<file path="config.mk">
export PLATFORM = asap7
export DESIGN_NAME = cdb_arbiter
export DESIGN_NICKNAME = d
export VERILOG_FILES = /design/src/rtl/cdb_arbiter_pkg.sv /design/src/rtl/rr_picker.sv /design/src/rtl/cdb_arbiter.sv
export SDC_FILE = /design/constraint.sdc
export NUM_CORES = 1
export LEC_CHECK = 0
export BUFFER_PORTS_ARGS = -buffer_cell BUFx2_ASAP7_75t_R
export CAP_MARGIN = 20
export CORE_MARGIN = 0.5
export CORE_UTILIZATION = 51
export CORNER = TC
export DETAILED_ROUTE_END_ITERATION = 12
export PLACE_DENSITY = 0.78
export SLEW_MARGIN = 20
export SYNTH_ARGS = -nofsm -noshare
export SYNTH_HDL_FRONTEND = slang
export SYNTH_SLANG_ARGS = --single-unit
</file>
<file path="constraint.sdc">
# times in ps, capacitances in fF
create_clock -name clock -period 445 [get_ports clock]
set_clock_uncertainty 10 [all_clocks]
set_input_delay 44.5 -clock clock [delete_from_list [all_inputs] [get_ports clock]]
set_output_delay 44.5 -clock clock [all_outputs]
set_load 3 [all_outputs]
</file>
<file path="src/rtl/cdb_arbiter_pkg.sv">
// Shared CDB arbiter definitions: datapath widths and the per-FU holding-buffer entry.
`ifndef XLEN
`define XLEN 32
`endif
`ifndef ROB_TAG_LEN
`define ROB_TAG_LEN 6
`endif

package cdb_arbiter_pkg;

    typedef struct packed {
        logic                    valid;
        logic [`ROB_TAG_LEN-1:0] tag;
        logic [`XLEN-1:0]        value;
    } cdb_entry_t;

endpackage

</file>
<file path="src/rtl/rr_picker.sv">
// Round-robin priority picker: one-hot grant to the first request at or after ptr.
module rr_picker #(
    parameter int N = 4
) (
    input  logic [N-1:0]                             req,
    input  logic [((N > 1) ? $clog2(N) : 1)-1:0]     ptr,
    output logic [N-1:0]                             grant
);

    int unsigned idx;
    logic        found;

    always_comb begin
        grant = '0;
        found = 1'b0;
        idx   = 0;
        for (int unsigned off = 0; off < N; off++) begin
            idx = int'(ptr) + off;
            if (idx >= N) idx = idx - N;
            if (req[idx] && !found) begin
                grant[idx] = 1'b1;
                found      = 1'b1;
            end
        end
    end

endmodule

</file>
<file path="src/rtl/cdb_arbiter.sv">
// CDB arbiter: one-entry holding buffer per FU, round-robin broadcast onto the common data bus.
`ifndef XLEN
`define XLEN 32
`endif
`ifndef ROB_TAG_LEN
`define ROB_TAG_LEN 6
`endif

module cdb_arbiter
    import cdb_arbiter_pkg::*;
#(
    parameter int FU_NUM = 4
) (
    input  logic                                   clock,
    input  logic                                   reset_n,
    input  logic                                   flush,
    input  logic [FU_NUM-1:0]                      fu_valid,
    input  logic [FU_NUM-1:0][`ROB_TAG_LEN-1:0]    fu_ROB_tag,
    input  logic [FU_NUM-1:0][`XLEN-1:0]           fu_value,
    output logic [FU_NUM-1:0]                      fu_ready,
    output logic [FU_NUM-1:0][`XLEN-1:0]           held_values,
    output logic                                   select_flag,
    output logic [FU_NUM-1:0]                      select_signal,
    output logic [`ROB_TAG_LEN-1:0]                ROB_tag,
    output logic [31:0]                            broadcast_count
);

    localparam int PW = (FU_NUM > 1) ? $clog2(FU_NUM) : 1;

    cdb_entry_t [FU_NUM-1:0] entry_q;
    logic [FU_NUM-1:0]       req;
    logic [FU_NUM-1:0]       grant;
    logic [PW-1:0]           rr_ptr;
    logic [PW-1:0]           rr_ptr_next;
    logic [31:0]             count_q;

    always_comb begin
        req = '0;
        for (int unsigned i = 0; i < FU_NUM; i++) begin
            req[i] = entry_q[i].valid & ~flush;
        end
    end

    rr_picker #(.N(FU_NUM)) u_rr_picker (
        .req   (req),
        .ptr   (rr_ptr),
        .grant (grant)
    );

    // fu_ready is gated by reset_n so it reads 0 while reset is held.
    always_comb begin
        ROB_tag     = '0;
        rr_ptr_next = rr_ptr;
        fu_ready    = '0;
        held_values = '0;
        for (int unsigned i = 0; i < FU_NUM; i++) begin
            held_values[i] = entry_q[i].value;
            fu_ready[i]    = (~entry_q[i].valid | grant[i]) & ~flush & reset_n;
            if (grant[i]) begin
                ROB_tag     = ROB_tag | entry_q[i].tag;
                rr_ptr_next = (i == FU_NUM - 1) ? '0 : PW'(i + 1);
            end
        end
    end

    assign select_flag     = |req;
    assign select_signal   = grant;
    assign broadcast_count = count_q;

    always_ff @(posedge clock or negedge reset_n) begin
        if (!reset_n) begin
            entry_q <= '0;
            rr_ptr  <= '0;
            count_q <= '0;
        end else if (flush) begin
            for (int unsigned i = 0; i < FU_NUM; i++) begin
                entry_q[i].valid <= 1'b0;
            end
        end else begin
            for (int unsigned i = 0; i < FU_NUM; i++) begin
                if (fu_valid[i] && fu_ready[i]) begin
                    entry_q[i] <= '{valid: 1'b1, tag: fu_ROB_tag[i], value: fu_value[i]};
                end else if (grant[i]) begin
                    entry_q[i].valid <= 1'b0;
                end
            end
            if (select_flag) begin
                rr_ptr  <= rr_ptr_next;
                count_q <= count_q + 32'd1;
            end
        end
    end

endmodule

</file>
* Word level (Yosys, flattened, before mapping) *
Cells that the tools add are included.

storage, ports and cells
  register bits after elaboration = 190
  input port bits = 159
  output and inout bits = 175
  word-level logic and storage cells = 134

cells by class
  $add $sub $neg = 8
  $lt $le $gt $ge = 12
  mux-type cells = 47
  bitwise operators = 27
  reduce and logical (&&, ||, !) cells = 26

operators by type and width
  kind                                                                count
  greater-or-equal comparator 32 x 1 -> 1 bit, second input constant  4
  less-than comparator 32 x 3 -> 1 bit, second input constant         4
  2-to-1 mux 32 bit                                                   4
  greater-or-equal comparator 32 x 3 -> 1 bit, second input constant  3
  subtractor 32 x 3 -> 32 bit, second input constant                  3
  adder 32 x 1 -> 32 bit, second input constant                       1
  2-to-1 mux 6 bit                                                    4
  2-to-1 mux 1 bit                                                    23
  bitwise OR 6 bit                                                    3
  2-to-1 mux 4 bit                                                    4
  bitwise AND 1 bit                                                   12
  bitwise OR 4 bit                                                    3
  nonzero test 3 bit                                                  4
  logical AND 1 bit                                                   11
  AND reduction 2 bit                                                 5
  binary-select mux 1 bit (select 2 bit)                              4
  demux 1 bit (select 2 bit)                                          4
  2-to-1 mux 2 bit                                                    4
  adder 2 x 2 -> 3 bit, second input constant                         2
  NOT 1 bit                                                           5
  bitwise OR 1 bit                                                    4
  nonzero test 4 bit                                                  1
  OR reduction 4 bit                                                  1
  subtractor 2 x 3 -> 4 bit, second input constant                    1
  other kinds (4)                                                     6

* Longest topological paths before layout *
Gate-level depths: netlist of run 1.

  word-level depth = 21
  gate-level depth with buffers = 13
  gate-level depth less buffers = 9

* Hierarchy *
A second synthesis of run 1 with hierarchy kept.

second synthesis, totals
  cell total of the unflattened synthesis = 976
  area total of the unflattened synthesis = 134.034 µm²

by module, submodules not included
  module       times used  cells each  area each (µm²)
  cdb_arbiter  1           957         131.978
  rr_picker    1           19          2.056

* Worst setup path before layout of run 1 *
No wires, ideal clock.

  kind = register -> register
  start = reg count_q[1] (netlist: broadcast_count[1])
  end = reg count_q[31] (netlist: broadcast_count[31])
  setup time = 27.8 ps
  arrival = 374.2 ps
  slack = 33.0 ps
  stages on the path, launching flop included = 9
  path buffers = 1
  period minus slack after synthesis = 412.0 ps
  cell sequence = DFFASRHQNx1 OR5x1 OR4x1 OR3x1 OR5x1 BUFx3 OR4x1 NOR2x1 XNOR2x1

on the way
  longest elaborated chain between the ends = 1

RTL lines
  item                      RTL line           source
  start: declaration        cdb_arbiter.sv:35  logic [31:0] count_q;
  start signal: assignment  cdb_arbiter.sv:89  count_q <= count_q + 32'd1;
  adder 32 x 1 -> 32 bit    cdb_arbiter.sv:89

No other way between the ends.
A chain may end at the register's enable or synchronous reset.

==> results.ini, run 1 <==
[status]
status=finished, violations left
violations=setup timing

[detailed_routing]
vias=12100
postRouteAntennaNets=0
drc=0
via_per_inst=6.08
dr.pass1.iters=4
wl_per_cell_um=1.84
dr.first_iter.drc_count=310
drt-total-wl_um=3650

[synthesis]
yosys.cell_types.count=33
yosysMostFrequentCell=DFFASRHQNx1
syn_inst=992
syn_area_um2=137
synth_common_cells=190 x DFFASRHQNx1, 170 x INVx1, 154 x AO21x1
yosysSeqAreaShare_pct=52.6
yosys.area.top_type=DFFASRHQNx1
synth-seq-cells=190
yosys_warnings=1
async_flop_share_pct=100
synthTopCellsByArea=DFFASRHQNx1 53%, AO21x1 9.8%, BUFx2 8.0%, NOR2x1 7.8%, INVx1 5.4%
syn_area_per_cell_um2=0.138
synth_flop_cell=DFFASRHQNx1
yosysTopAreaCellShare_pct=52.6

[floorplanning]
core_area_um2=264
die_y_um=17.4
dieArea_um2=302
io_pins=334
initial_core_util_pct=51.8
row_count=60
die_w_um=17.4

[min_path]
whs_path_depth=4
worstHoldPathType=input pin to flip-flop

[sta]
min_period_over_period_pct=104
fmax_mhz=2160
finalSetupViolCount=7
layout_min_cycle_time_ps=463
tns_ps=-101
max_slew_margin_pct=36.1
slew_viol_final=0
grt_setup_unrepaired=yes
worst_slew_pin_slew_ps=204
worst_slack_ps=-18.4
finalHoldViolCount=0

[grt]
track_usage_pct=13.0
grt_pass1_wl_um=5130
grt_pass1_vias=10900
grt_max_degree=99
gr-total-overflow=0

[pwr]
ir_drop_mv=4.86
p_leak_uw=0.144
power_density_mw_per_mm2=10500

[clocking]
cts_buffers=17
cts_sinks=190
cts_tree=built
cts_htree_levels=4
clock_latency_ps=89
cts_root_buf=BUFx4
cts_buffer_depth=2
path_clk_slew_ps=19

[run]
max_cap_viol_count=0

[placement]
gp_congestion=0.570
dp_hpwl_um=2040
portBuffers=333
dpl_cell_area_um2=162
pre_cts_slack_ps=26.9

[critical_path]
path_cells=BUFx3 -> XNOR2x1 -> AOI211x1 -> AO21x1 -> BUFx3 -> OAI22x1 -> NOR2x1 -> AND4x2 -> INVx4 -> BUFx6f
cp.arrival_ps=409
crit_type=flip-flop to output port
cp_max_fo=4
startpoint_type=flip-flop
crit_top_cell=BUFx3
cpMaxStageDelayCell=DFFASRHQNx1
cp_data_required_time_ps=391
critPathCaptureType=output port
cpPeakStageDelay_ps=67
crit_cells=10
cpLargestDelayFamily=buffers and inverters
reg2regPathDepth=13
worst-path-buf-inv=4

[final_layout]
drive_above_1_share_pct=51.4
stdcell_area_um2=203
fin_nets=2010
antenna_cells=0
area_growth_pct=48.6

## sequential cells by signal (all words and copies together) (netlist names)
register         count
entry_q             28
broadcast_count     32
held_values        128
rr_ptr               2
## stage by stage
| stage | power, µW | std cells | hold slack, ps | util (%) |
|---|---|---|---|---|
| floorplan | 1380 | 1181 | 13.3 | - |
| global placement | 1510 | 1482 | 46.5 | 61.4 |
| detailed placement | 1520 | 1482 | 46.6 | 61.4 |
| CTS | 2060 | 1828 | -32.8 | 72.5 |
| global route | 2190 | 1984 | 0.516 | 77.0 |
| finish | 2130 | 1984 | 3.20 | 77.0 |
## placed cells by master (no fill, tap or decap), types with 2 or more instances in the layout
cell type	count
INVx5	4
INVx2	3
INVx1	167
DFFASRHQNx1	190
OR2x2	6
OR3x1	20
BUFx2	769
OA211x2	4
BUFx10	19
XNOR2x1	2
OA21x2	11
BUFx6f	10
NOR2x1	122
BUFx8	2
NAND2x1	8
AND3x1	6
OR5x1	5
OR4x1	20
OAI21x1	12
AOI21x1	4
BUFx3	37
INVx3	3
AND2x2	44
XNOR2x2	24
AOI211x1	2
INVx8	2
BUFx4	2
INVx6	3
AO21x1	153
TIEHIx1	190
OA222x2	6
## layout make-up
cell class / count / area (µm²)
inverter: 173 / 7.76
timing repair buffer: 821 / 61.5
multi-input combinational: 457 / 44.2
timing repair inverter: 1 / 0.0583
tap: 120 / 3.50
clock inverter: 12 / 2.01
sequential: 190 / 72.0
clock buffer: 20 / 3.92
tie: 190 / 8.31
fill: 1125 / 60.9
## power breakdown
| group | leakage (µW) | internal, µW | switching [µW] |
|---|---|---|---|
| sequential | 0.0330 | 623 | 104 |
| combinational | 0.103 | 499 | 490 |
| clock | 0.00767 | 201 | 210 |
| total | 0.144 | 1320 | 804 |
## worst paths after layout
check / start / end / slack (ps)
min in group asynchronous: reset_n / held_values[58] / 15
worst max-delay path: rr_ptr[0] / select_flag / -18
worst max register to register: rr_ptr[0] / held_values[33] / 3
worst min-delay path: fu_value[122] / held_values[122] / 3
max in group asynchronous: reset_n / held_values[68] / 336
worst min register to register: broadcast_count[31] / broadcast_count[31] / 49
## tightest hold or removal path: stages
cell and delay, ps:
BUFx2 15, BUFx2 18, BUFx2 17, AO21x1 21
## cells by family after synthesis
family,share of synthesized area [%]
buffers and inverters,15.0
AND/OR/NAND/NOR,15.3
AO/OA/AOI/OAI,13.9
flip-flops,52.6
XOR/XNOR,3.07
other,0.0320
## routing by layer
| layer | vias up | wire length [µm] | GRT usage [%] |
|---|---|---|---|
| M7 | - | 0 | 0 |
| M6 | 0 | 0 | 0 |
| M5 | 0 | 146 | 4.26 |
| M4 | 189 | 510 | 4.83 |
| M3 | 1086 | 1870 | 26.3 |
| M2 | 6300 | 1120 | 28.9 |
| M1 | 4482 | - | - |
## what timing repair did
action / 4_1_cts / 5_1_grt
hold endpoints to repair: 186 / 79
pin swaps: 12 / 7
hold buffers: 306 / 141
cloned: 1 / 2
setup buffers: 7 / 14
gates resized for setup: 16 / 13
setup endpoints to repair: 9 / 23
Power figures use the tool's default switching activity.
==> run 2, diff against run 1 <==
--- a/config.mk
+++ b/config.mk
@@ -8,10 +8,10 @@
 export BUFFER_PORTS_ARGS = -buffer_cell BUFx2_ASAP7_75t_R
 export CAP_MARGIN = 20
 export CORE_MARGIN = 0.5
-export CORE_UTILIZATION = 51
+export CORE_UTILIZATION = 30
 export CORNER = TC
 export DETAILED_ROUTE_END_ITERATION = 12
-export PLACE_DENSITY = 0.78
+export PLACE_DENSITY = 0.51
 export SLEW_MARGIN = 20
 export SYNTH_ARGS = -nofsm -noshare
 export SYNTH_HDL_FRONTEND = slang
==> run 2 against run 1 <==
The flow finishes with violations (hold timing, setup timing). Worst hold slack worse by 8.0 ps. Global-route usage shrank 4.8 points. Maximum frequency up 4.1%. Clock power is 33% higher. Largest power group unchanged.
==> results.ini, run 2 (synthesis gave the netlist of run 1 again) <==
[detailed_routing]
vias=11000
drt-total-wl_um=3350
via_per_inst=5.71
postRouteAntennaNets=0
dr.pass1.iters=4
wl_per_cell_um=1.74
dr.first_iter.drc_count=224
drc=0

[sta]
worst_slew_pin_slew_ps=235
fin_hold_ws_ps=-4.79
fmax_mhz=2250
finalSetupViolCount=1
grt_setup_unrepaired=yes
max_slew_margin_pct=26.5
finalHoldViolCount=11
slew_viol_final=0
worst_slack_ps=-0.0992
layout_min_cycle_time_ps=445
min_period_over_period_pct=100

[clocking]
clock_latency_ps=84
cts_buffer_depth=2
cts_sinks=190
cts_root_buf=BUFx8
path_clk_slew_ps=14
cts_htree_levels=4
cts_buffers=17
cts_tree=built

[final_layout]
layout_commonest_cell=BUFx2
fin_nets=1921
area_growth_pct=45.5
largest_register_ffs=128
mostFrequentLayoutCells=688 x BUFx2, 190 x DFFASRHQNx1, 190 x TIEHIx1
drive_above_1_share_pct=48.9
antenna_cells=0

[critical_path]
cp_data_required_time_ps=391
cp.arrival_ps=391
r2r-end=broadcast_count[29]
reg2regPathDepth=7
startpoint_type=flip-flop
crit_type=flip-flop to output port
critPathCaptureType=output port
cp_max_fo=9
reg2reg_slack_ps=16
rr_startpoint=broadcast_count[1]

[floorplanning]
initial_core_util_pct=30.5
die_w_um=22.4
die_y_um=22.4
row_count=78
io_pins=334
core_area_um2=448
dieArea_um2=500

[status]
status=finished, violations left
violations=hold timing, setup timing

[grt]
grt_pass1_vias=10500
grt_max_degree=110
grt_pass1_wl_um=5260
gr-total-overflow=0
track_usage_pct=8.26

[pwr]
ir_drop_mv=4.41
total_power_uw=2180
p_leak_uw=0.141
power_density_mw_per_mm2=10900

[min_path]
worstHoldPathType=input pin to async pin

[placement]
portBuffers=333
gp_congestion=0.565
dp_hpwl_um=2290

[run]
max_cap_viol_count=0

[run 2: stage by stage]
step	setup TNS, ps	utilization (%)	cells	setup slack (ps)	instance area, µm²
floorplan	0	-	1181	33.0	145
global placement	0	36.6	1525	19.1	164
detailed placement	0	36.6	1525	13.5	164
CTS	-1.10	43.7	1886	-1.10	196
global route	-88.4	44.5	1931	-16.7	199
finish	-0.0992	44.5	1931	-0.0992	199
[run 2: what timing repair did]
item                                    CTS  global route
hold endpoints to repair                179            27
pin swaps                                 5             7
cloned                                    1             0
endpoints found under the setup margin   14             7
setup buffers                            12             0
gates resized for setup                   9             3
hold buffers                            316            46
[run 2: critical path, stage by stage, from the launching register on]
cell         delay [ps]
DFFASRHQNx1          60
BUFx6f               26
XNOR2x1              26
AOI211x1             27
AO21x1               32
NOR2x1               15
AOI21x1              20
BUFx6f               25
OA222x2              38
OAI21x1              12
BUFx3                23
[run 2: per-layer routing]
| layer | vias to the layer above | routed length (µm) | GRT usage (%) |
|---|---|---|---|
| M1 | 4304 | - | - |
| M2 | 5866 | 1310 | 18.1 |
| M3 | 659 | 1570 | 15.6 |
| M4 | 202 | 317 | 4.34 |
| M5 | 0 | 148 | 2.92 |
| M6 | 0 | 0 | 0 |
| M7 | - | 0 | 0 |
[run 2: power breakdown]
part	internal [µW]	switching, µW
Clock	337	210
Combinational	454	456
Sequential	626	98.2
Total	1420	764
[run 2: how the worst max path moves through the flow]
stage / start / endpoint / slack (ps)
after CTS: rr_ptr[0] / select_flag / -1
final: rr_ptr[0] / ROB_tag[0] / -0.1
after global placement: rr_ptr[0] / broadcast_count[4] / 19
after detailed placement: rr_ptr[0] / broadcast_count[4] / 14
after floorplan: broadcast_count[1] / broadcast_count[31] / 33
after global routing: rr_ptr[0] / ROB_tag[0] / -17
[run 2: cell type report]
cell class / instances / area (µm²)
Clock buffer: 27 / 7.07
Tap cell: 156 / 4.55
Inverter: 173 / 7.67
Clock inverter: 5 / 0.467
Sequential cell: 190 / 72.0
Multi-Input combinational cell: 458 / 44.3
Fill cell: 2282 / 249
Tie cell: 190 / 8.31
Timing Repair Buffer: 732 / 54.7
==> run 3, diff against run 2 <==
--- a/config.mk
+++ b/config.mk
@@ -8,10 +8,11 @@
 export BUFFER_PORTS_ARGS = -buffer_cell BUFx2_ASAP7_75t_R
 export CAP_MARGIN = 20
 export CORE_MARGIN = 0.5
-export CORE_UTILIZATION = 30
+export CORE_UTILIZATION = 53
 export CORNER = TC
 export DETAILED_ROUTE_END_ITERATION = 12
-export PLACE_DENSITY = 0.51
+export PLACE_DENSITY = 0.8
+export REMOVE_ABC_BUFFERS = 1
 export SLEW_MARGIN = 20
 export SYNTH_ARGS = -nofsm -noshare
 export SYNTH_HDL_FRONTEND = slang
==> run 3 against run 2 <==
The run ends with setup timing unresolved. Die area decreased by 42%. Total power decreased by 5.9%. Cell area increased by 0.38%. Utilization increased by 34 points. Worst hold slack improved by 6.4 ps. Sequential cell count unchanged. First-iteration DRC count decreased by 1.3%. Via count increased by 6.3%. Global-route usage increased by 5.3 points. Final cell count decreased by 0.31%. Critical endpoint is now ROB_tag[2]. Largest power group unchanged.
==> results.ini, run 3 (synthesis gave the netlist of run 1 again) <==
[clocking]
cts_tree=built
cts_root_buf=BUFx4
cts_htree_levels=4
cts_buffers=17
cts_buffer_depth=2
clock_latency_ps=85
path_clk_slew_ps=20
cts_sinks=190

[critical_path]
rr_startpoint=rr_ptr[0]
cp-endpoint=ROB_tag[2]
crit_type=flip-flop to output port
cp_data_required_time_ps=391
critPathLaunch=rr_ptr[0]
cp_max_fo=5
startpoint_type=flip-flop
reg2reg_slack_ps=-1
r2r-end=held_values[26]
critPathCaptureType=output port
cp.arrival_ps=417
reg2regPathDepth=15

[status]
status=finished, violations left
violations=setup timing

[floorplanning]
io_pins=334
die_y_um=17.1
initial_core_util_pct=53.7
die_w_um=17.1
row_count=59
core_area_um2=255
dieArea_um2=291

[min_path]
min_from=fu_ROB_tag[13]
worstHoldPathType=input pin to flip-flop

[pwr]
p_seq_share_pct=35.5
ir_drop_mv=4.64
swShare_pct=38.0
power_frac_comb_pct=44.3
total_power_uw=2050
power_density_mw_per_mm2=10300
clock_power_share_pct=20.1
p_sw_uw=781
p_leak_uw=0.142
p_int_uw=1270

[grt]
grt_pass1_vias=10700
grt_max_degree=115
track_usage_pct=13.5
use_m2_pct=29.6
gr-total-overflow=0
grt_pass1_wl_um=5070
use_m3_pct=29.2
m4_usage_pct=4.28
gr-max-usage-layer=M2

[run]
max_cap_viol_count=0

[sta]
finalHoldViolCount=0
fmax_mhz=2120
min_period_over_period_pct=106
finalSetupViolCount=11
fin_hold_ws_ps=1.61
worst_slack_ps=-26.3
worst_slew_pin_slew_ps=240
tns_ps=-196
max_slew_margin_pct=24.9
layout_min_cycle_time_ps=471
slew_viol_final=0
grt_setup_unrepaired=yes

[detailed_routing]
dr.first_iter.drc_count=221
drc=0
vias=11700
via_per_inst=6.09
wl_m2_um=1050
wl_m3_um=1880
drt-total-wl_um=3550
wl_per_cell_um=1.84
postRouteAntennaNets=0
dr.pass1.iters=4
wl_m4_um=465

[placement]
gp_congestion=0.582
portBuffers=333
placed_cells=1487
dp_hpwl_um=2080

[final_layout]
antenna_cells=0
mostFrequentLayoutCells=716 x BUFx2, 190 x DFFASRHQNx1, 190 x TIEHIx1
fin_nets=1953
largest_register_ffs=128
drive_above_1_share_pct=49.9
layout_commonest_cell=BUFx2
final_cells=1925
area_growth_pct=46.1

-- run 3: cell type report --
type / instances / area [µm²]
Timing Repair Buffer: 765 / 58.2
Tie cell: 190 / 8.31
Clock inverter: 12 / 2.06
Fill cell: 1088 / 54.7
Multi-Input combinational cell: 457 / 44.2
Clock buffer: 20 / 3.92
Inverter: 173 / 7.74
Sequential cell: 190 / 72.0
Tap cell: 118 / 3.44
-- run 3: worst min-delay path by stage --
stage          slack, ps            endpoint  depth (start not counted)
2_1_floorplan         13  broadcast_count[0]                          0
3_3_place_gp          35    held_values[123]                          1
3_5_place_dp          34    held_values[123]                          1
4_1_cts              -30        entry_q[152]                          2
5_1_grt               -3        entry_q[111]                          4
6_report               2        entry_q[111]                          4
-- run 3: metrics by stage --
stage | worst slack, ps | utilization [%] | cell area [µm²]
finish | -26.3 | 78.5 | 200
global route | -41.2 | 78.5 | 200
CTS | -27.7 | 75.3 | 192
detailed placement | 21.9 | 63.8 | 163
global placement | 26.5 | 63.8 | 163
floorplan | -114 | - | 132
-- run 3: what timing repair did --
| action | in CTS | in global routing |
|---|---|---|
| endpoints found under the hold margin | 169 | 82 |
| gates cloned | 0 | 1 |
| endpoints found under the setup margin | 8 | 10 |
| pin swaps | 3 | 2 |
| gates resized for setup | 17 | 20 |
| hold buffers | 307 | 87 |
| setup buffers | 5 | 5 |
-- run 3: worst max-delay path, cell delays in order (launching register included) --
cell         delay (ps)
DFFASRHQNx1          83
BUFx3                33
AND3x1               19
AOI211x1             24
AO21x1               30
NOR2x1               15
AOI21x1              16
BUFx3                23
BUFx6f               18
OA222x2              35
OAI21x1              12
BUFx3                23
-- run 3: power by group through the flow --
stage	Clock [µW]	Combinational [µW]	Sequential, µW
floorplan	0	538	726
global placement	0	779	734
detailed placement	0	787	735
CTS	415	860	726
global route	431	943	736
finish	413	910	729
-- run 3: routing by layer --
metal | share of wire, % | vias to the layer above
M3 | 53 | 1013
M2 | 30 | 6154
M7 | 0 | -
M6 | 0 | 0
M1 | - | 4368
M5 | 4.0 | 2
M4 | 13 | 193
